<file path="config.mk">
export PLATFORM = ihp-sg13g2
export DESIGN_NAME = axis_packet_receiver
export DESIGN_NICKNAME = d
export VERILOG_FILES = /design/src/rtl/axis_packet_receiver.sv
export SDC_FILE = /design/constraint.sdc
export NUM_CORES = 2
export LEC_CHECK = 0
export BUFFER_PORTS_ARGS = -buffer_cell sg13g2_buf_2
export CORE_MARGIN = 25
export CORE_UTILIZATION = 58
export CTS_BUF_LIST = sg13g2_buf_2
export CTS_CLUSTER_DIAMETER = 200
export DETAILED_ROUTE_END_ITERATION = 8
export GPL_TIMING_DRIVEN = 0
export PLACE_DENSITY = 0.78
export SLEW_MARGIN = 15
export SYNTH_ARGS = -nofsm -noshare
export SYNTH_HDL_FRONTEND = slang
export SYNTH_SLANG_ARGS = --single-unit
</file>
<file path="constraint.sdc">
create_clock -name clk -period 2.57 [get_ports clk]
set_input_delay 0.514 -clock clk [delete_from_list [all_inputs] [get_ports clk]]
set_output_delay 0.514 -clock clk [all_outputs]
set_load 0.005 [all_outputs]
</file>
<file path="src/rtl/axis_packet_receiver.sv">
// Store-and-forward AXI-Stream packet receiver: validates first/last/dest framing,
// buffers each packet speculatively, commits on a clean TLAST and replays committed packets.
`timescale 1ns/1ps
module axis_packet_receiver #(
    parameter int DEPTH = 64,
    parameter int CNT_W = 16
) (
    input  logic             clk,
    input  logic             rst_n,
    input  logic             s_tvalid,
    output logic             s_tready,
    input  logic [31:0]      s_tdata,
    input  logic             s_tlast,
    input  logic [7:0]       s_tdest,
    input  logic [3:0]       s_tuser,
    output logic             m_tvalid,
    input  logic             m_tready,
    output logic [31:0]      m_tdata,
    output logic             m_tlast,
    output logic [7:0]       m_tdest,
    output logic [3:0]       err_pulse,
    output logic [CNT_W-1:0] pkt_ok_cnt,
    output logic [CNT_W-1:0] pkt_err_cnt
);
    localparam int AW = $clog2(DEPTH);
    localparam logic [AW:0] PTR_ONE = {{AW{1'b0}}, 1'b1};

    typedef enum logic [1:0] {IDLE = 2'd0, BODY = 2'd1, DROP = 2'd2} state_t;

    function automatic logic is_full(input logic [AW:0] w, input logic [AW:0] r);
        return (w[AW] != r[AW]) && (w[AW-1:0] == r[AW-1:0]);
    endfunction

    function automatic logic [CNT_W-1:0] sat_add(input logic [CNT_W-1:0] cnt, input logic [1:0] inc);
        logic [CNT_W:0] sum;
        sum = {1'b0, cnt} + {{(CNT_W-1){1'b0}}, inc};
        if (sum[CNT_W]) begin
            return {CNT_W{1'b1}};
        end else begin
            return sum[CNT_W-1:0];
        end
    endfunction

    // entry layout: {tlast, tdest, tdata}
    logic [40:0]      mem_r [DEPTH];
    state_t           state_r, state_n;
    logic [AW:0]      wr_r, wr_n, commit_r, commit_n, rd_r, rd_n;
    logic [7:0]       dest_r, dest_n;
    logic             s_tready_r, m_tvalid_r, m_tlast_r;
    logic [31:0]      m_tdata_r;
    logic [7:0]       m_tdest_r;
    logic [3:0]       err_pulse_r, err_s;
    logic [CNT_W-1:0] pkt_ok_cnt_r, pkt_err_cnt_r;
    logic             accept_s, full_s, we_s, first_s, ok_inc_s, pop_s, valid_n_s;
    logic [1:0]       err_inc_s;
    logic [AW-1:0]    waddr_s;
    logic [40:0]      rd_word_s;
    logic             unused_s;

    assign unused_s = ^s_tuser[3:1];
    assign accept_s = s_tvalid & s_tready_r;
    assign full_s   = is_full(wr_r, rd_r);

    // Framing FSM: next state, speculative pointer updates, error flags and buffer write.
    always_comb begin
        state_n   = state_r;
        wr_n      = wr_r;
        commit_n  = commit_r;
        dest_n    = dest_r;
        we_s      = 1'b0;
        waddr_s   = wr_r[AW-1:0];
        err_s     = 4'b0000;
        err_inc_s = 2'd0;
        ok_inc_s  = 1'b0;
        first_s   = 1'b0;
        if (accept_s) begin
            case (state_r)
                IDLE: first_s = 1'b1;
                BODY: begin
                    if (s_tuser[0]) begin
                        err_s[1]  = 1'b1;
                        err_inc_s = 2'd1;
                        wr_n      = commit_r;
                        first_s   = 1'b1;
                    end else if (s_tdest != dest_r) begin
                        err_s[2]  = 1'b1;
                        err_inc_s = 2'd1;
                        wr_n      = commit_r;
                        state_n   = s_tlast ? IDLE : DROP;
                    end else if (full_s) begin
                        err_s[3]  = 1'b1;
                        err_inc_s = 2'd1;
                        wr_n      = commit_r;
                        state_n   = s_tlast ? IDLE : DROP;
                    end else begin
                        we_s    = 1'b1;
                        waddr_s = wr_r[AW-1:0];
                        wr_n    = wr_r + PTR_ONE;
                        if (s_tlast) begin
                            commit_n = wr_r + PTR_ONE;
                            ok_inc_s = 1'b1;
                            state_n  = IDLE;
                        end else begin
                            state_n = BODY;
                        end
                    end
                end
                DROP: begin
                    if (s_tlast) begin
                        state_n = IDLE;
                    end else begin
                        state_n = DROP;
                    end
                end
                default: state_n = IDLE;
            endcase
            // a first beat always starts from the committed pointer (wr==commit outside BODY)
            if (first_s) begin
                if (!s_tuser[0]) begin
                    err_s[0]  = 1'b1;
                    err_inc_s = err_inc_s + 2'd1;
                    wr_n      = commit_r;
                    state_n   = s_tlast ? IDLE : DROP;
                end else if (s_tdest != s_tdata[31:24]) begin
                    err_s[2]  = 1'b1;
                    err_inc_s = err_inc_s + 2'd1;
                    wr_n      = commit_r;
                    state_n   = s_tlast ? IDLE : DROP;
                end else begin
                    we_s    = 1'b1;
                    waddr_s = commit_r[AW-1:0];
                    wr_n    = commit_r + PTR_ONE;
                    dest_n  = s_tdest;
                    if (s_tlast) begin
                        commit_n = commit_r + PTR_ONE;
                        ok_inc_s = 1'b1;
                        state_n  = IDLE;
                    end else begin
                        state_n = BODY;
                    end
                end
            end else begin
                first_s = 1'b0;
            end
        end else begin
            state_n = state_r;
        end
    end

    // Output side: the slot at rd stays owned by the output register until popped.
    always_comb begin
        pop_s     = m_tvalid_r & m_tready;
        rd_n      = pop_s ? (rd_r + PTR_ONE) : rd_r;
        valid_n_s = (rd_n != commit_r);
        rd_word_s = mem_r[rd_n[AW-1:0]];
    end

    // Packet buffer storage.
    always_ff @(posedge clk) begin
        if (we_s) begin
            mem_r[waddr_s] <= {s_tlast, s_tdest, s_tdata};
        end
    end

    // Control state, pointers, flags, counters and the registered stream outputs.
    always_ff @(posedge clk or negedge rst_n) begin
        if (!rst_n) begin
            state_r       <= IDLE;
            wr_r          <= '0;
            commit_r      <= '0;
            rd_r          <= '0;
            dest_r        <= 8'h00;
            s_tready_r    <= 1'b0;
            m_tvalid_r    <= 1'b0;
            m_tdata_r     <= 32'h0000_0000;
            m_tlast_r     <= 1'b0;
            m_tdest_r     <= 8'h00;
            err_pulse_r   <= 4'b0000;
            pkt_ok_cnt_r  <= '0;
            pkt_err_cnt_r <= '0;
        end else begin
            state_r       <= state_n;
            wr_r          <= wr_n;
            commit_r      <= commit_n;
            rd_r          <= rd_n;
            dest_r        <= dest_n;
            s_tready_r    <= ~(is_full(wr_n, rd_n) & (commit_n != rd_n));
            m_tvalid_r    <= valid_n_s;
            if (valid_n_s) begin
                {m_tlast_r, m_tdest_r, m_tdata_r} <= rd_word_s;
            end
            err_pulse_r   <= err_s;
            pkt_ok_cnt_r  <= sat_add(pkt_ok_cnt_r, {1'b0, ok_inc_s});
            pkt_err_cnt_r <= sat_add(pkt_err_cnt_r, err_inc_s);
        end
    end

    assign s_tready    = s_tready_r;
    assign m_tvalid    = m_tvalid_r;
    assign m_tdata     = m_tdata_r;
    assign m_tlast     = m_tlast_r;
    assign m_tdest     = m_tdest_r;
    assign err_pulse   = err_pulse_r;
    assign pkt_ok_cnt  = pkt_ok_cnt_r;
    assign pkt_err_cnt = pkt_err_cnt_r;
endmodule

</file>
==> qor.csv <==
stage,metric,value,unit
detailed_routing,drc,0,
critical_path,crit_path_max_incr_delay,360,ps
placement,dp_hpwl,688000,microns
detailed_routing,first_pass_iters,7,
sta,hold_viol_final,0,
power,p_switching,48.5,mW
sta,finalCritPeriodShare,113,%
sta,setup_ws,-326,ps
power,p_int,90.0,mW
yosys,synth_seq_cells,2734,
die,tapCellCount,0,
placement,post-place-ws,-3230,ps
yosys,synth_cell_types,41,
critical_path,critPathCaptureType,register,
cts,path_clk_slew,100,ps
sta,worst_pin_slew,775,ps
critical_path,startpoint,rd_r[1]$_DFF_PN0_,
yosys,yosysWarnings,1,
sta,slew_headroom,69.1,%
die,rows,171,
cts,cts_sinks,2734,
cts,cts_tree,done,
power,switching_share,35.0,%
power,pwr-share-comb,48.6,%
placement,gp_congestion,0.602,
critical_path,cp_cell_sequence,"and4_1, buf_8, a21o_1, buf_8, buf_16, buf_4, buf_8, buf_8, buf_8, buf_2, buf_8, a21oi_1, a221oi_1, o21ai_1, nand3_1, nor2b_1",
critical_path,worst_r2r_startpoint,rd_r[1]$_DFF_PN0_,
min_path,hold_start,s_tdata[25],
critical_path,cp_common_cell,buf_8,
detailed_routing,vias_per_cell,7.47,
detailed_routing,postRouteAntennaNets,0,
critical_path,arrival,3830,ps
die,die_height,698,microns
detailed_routing,vias,99900,
final_layout,synthToLayoutAreaGrowth,19.7,%
sta,finClkSkew,82.1,ps
cts,cts_buffers,423,
final_layout,drive_gt1_share,15.6,%
global_route,grt_pass1_wl,1120000,microns
power,seqPwrFrac,41.5,%
status,violations,"fanout limit, setup timing",
critical_path,crit_fanout,8,
sta,layout_min_cycle_time,2900,ps
power,leakage,10300,nW
cts,clk_latency,1110,ps
global_route,first_global_vias,92400,
final_layout,fin_util,69.7,%
detailed_routing,wl_per_cell,66.9,microns
yosys,synth_top_area_cell,dfrbpq_1,
critical_path,cp_slowest_cell,a221oi_1,
die,coreArea,0.419,sq mm
critical_path,criticalPathCategory,reg2reg,
die,io_pins,128,
die,die_area,0.488,sq mm
final_layout,fin_area,0.292,sq mm
cts,cts_root_buf,buf_2,
die,die_w,698,microns
cts,htree_levels,6,
die,initial_core_util,58.2,%
yosys,postSynthAreaPerCell,27.3,sq um
yosys,ys_top_cells_by_count,"3,168 x mux2_1, 2,734 x dfrbpq_1, 437 x buf_1, 437 x mux4_1, 251 x buf_16",
yosys,synth-main-ff-cell,dfrbpq_1,
yosys,postSynthCellCount,8918,
sta,rsz0062_at_grt,true,
yosys,synth_most_common_cell,mux2_1,
final_layout,num-nets-final,13300,
power,vdd_drop_max,18.4,mV
min_path,hold_path.class,in2reg,
placement,postPlaceCellArea,0.270,sq mm
yosys,synth_area,0.244,sq mm
power,total_power,139,mW
job,maxCapViolations,0,
sta,maxSlewViolCount,0,
power,pwr-share-clk,9.9,%
critical_path,crit_required,3500,ps
critical_path,critPathLaunchType,register,
yosys,synth_top_cell_area_share,54.9,%
sta,setup_viol,1280,
detailed_routing,wl,894000,microns
cts,clk_path_buf_depth,4,
sta,fmax,345,MHz
global_route,grt-ovfl-total,0,
power,power_density,475,mW/mm^2
yosys,ys_seq_area_share,54.9,%
global_route,grt_usage,22.7,%
global_route,antenna_found_initial,34,
placement,port_buffers,81,
status,status,"complete, but fails checks",
yosys,synth_area_leaders,"dfrbpq_1 55%, mux2_1 24%, mux4_1 6.8%",
sta,fanout_violations,9,
global_route,grt_max_degree,17,
detailed_routing,drt-initial-drc-count,13300,
==> through the flow <==
stage	TNS [ps]	cells	hold slack, ps
after floorplan	0	11500	286
after global placement	-787490	11600	295
after detailed placement	-2550340	12500	299
after CTS	-61910	13200	6.03
after global routing	-9860	13300	10.0
final	-73580	13400	213
==> routing by layer <==
metal / wire, microns / share of wire [%] / vias to the layer above / global-route usage [%]
Metal5: 26800 / 3.0 / - / 1.51
Metal4: 142000 / 16 / 1312 / 9.34
Metal3: 383000 / 43 / 8538 / 36.3
Metal2: 342000 / 38 / 48700 / 44.9
Metal1: - / - / 41300 / -
==> cell usage in the layout (no fill, tap or decap), types with 10 or more instances in the layout <==
cell and n:
and3_1 10, nand3_1 62, dlygate4sd3_1 65, and4_1 22, a21o_1 21, buf_8 344
buf_4 261, tiehi 2624, a221oi_1 217, a21oi_1 103, nor4_2 13, inv_1 51
buf_2 818, nor3_1 27, a21oi_2 34, and2_1 19, inv_2 13, nor2_1 82
nand4_1 35, nand2b_1 81, xnor2_1 46, dfrbpq_1 2728, mux4_1 437, o21ai_1 136
xor2_1 28, buf_1 895, nand2_2 28, nor4_1 15, or2_1 48, nand2_1 174
buf_16 474, nor3_2 21, antennanp 27, nor2_2 22, nor2b_1 15, a22oi_1 137
nand2b_2 20, mux2_1 3159, or2_2 10
==> area by class of cell <==
class / count / area, sq um
fillers: 16700 / 127000
inverters: 65 / 386
flip-flops and latches: 2734 / 134000
clock buffers: 465 / 4220
multi-input cells: 5052 / 89800
repair buffers: 1341 / 20600
plain buffers: 1051 / 23600
clock inverters: 1 / 7.26
tie cells: 2624 / 19000
diodes: 27 / 147
==> logic make-up after synthesis <==
kind of cell              share of synthesized area, %
AOI/OAI and AO/OA                                 3.04
xor gates and xnor gates                         0.441
buffers and inverters                             8.46
DFF                                               54.9
muxes                                             30.4
other                                          0.00298
and+or+nand+nor                                   2.69
==> final timing paths <==
check                                          endpoint  slack (ps)  cells past startpoint
worst min register to register  m_tdata[11]$_DFFE_PN0P_         320                      2
worst min-delay path             mem_r[5][25]$_DFFE_PP_         210                      4
max in group asynchronous         commit_r[1]$_DFF_PN0_         830                      7
min in group asynchronous        m_tdest[5]$_DFFE_PN0P_         350                      2
worst max register to register  m_tdata[26]$_DFFE_PN0P_        -330                     16
worst max-delay path            m_tdata[26]$_DFFE_PN0P_        -330                     16
==> flip-flops by register name (all words and copies together), names as in the netlist <==
signal	flops
commit_r	7
dest_r	8
err_pulse	4
m_tdata	32
m_tdest	8
m_tlast	1
m_tvalid	1
mem_r	2624
pkt_err_cnt	16
pkt_ok_cnt	16
rd_r	7
s_tready	1
state_r	2
wr_r	7
==> worst max-delay path: cells and delay by family (launching register included) <==
family / cells / cell delay, ps
buffers and inverters: 9 / 1110
DFF: 1 / 270
AOI/OAI and AO/OA: 4 / 800
and+or+nand+nor: 3 / 540
==> power groups by stage <==
| stage | combinational, mW | sequential (mW) | clock (mW) |
|---|---|---|---|
| after global routing | 66.1 | 57.5 | 14.3 |
| after CTS | 61.3 | 57.6 | 12.8 |
| after floorplan | 22.8 | 58.9 | 0 |
| after detailed placement | 51.4 | 59.1 | 0 |
| final | 67.3 | 57.6 | 13.7 |
| after global placement | 45.2 | 59.1 | 0 |
==> what timing repair did <==
action	in CTS	in global routing
endpoints found under the hold margin	363	36
cloned	0	0
resized for setup	1412	496
endpoints found under the setup margin	2391	2113
setup buffers	174	164
hold buffers	48	17
pin swaps	115	140
(Power assumes the default switching activity.)
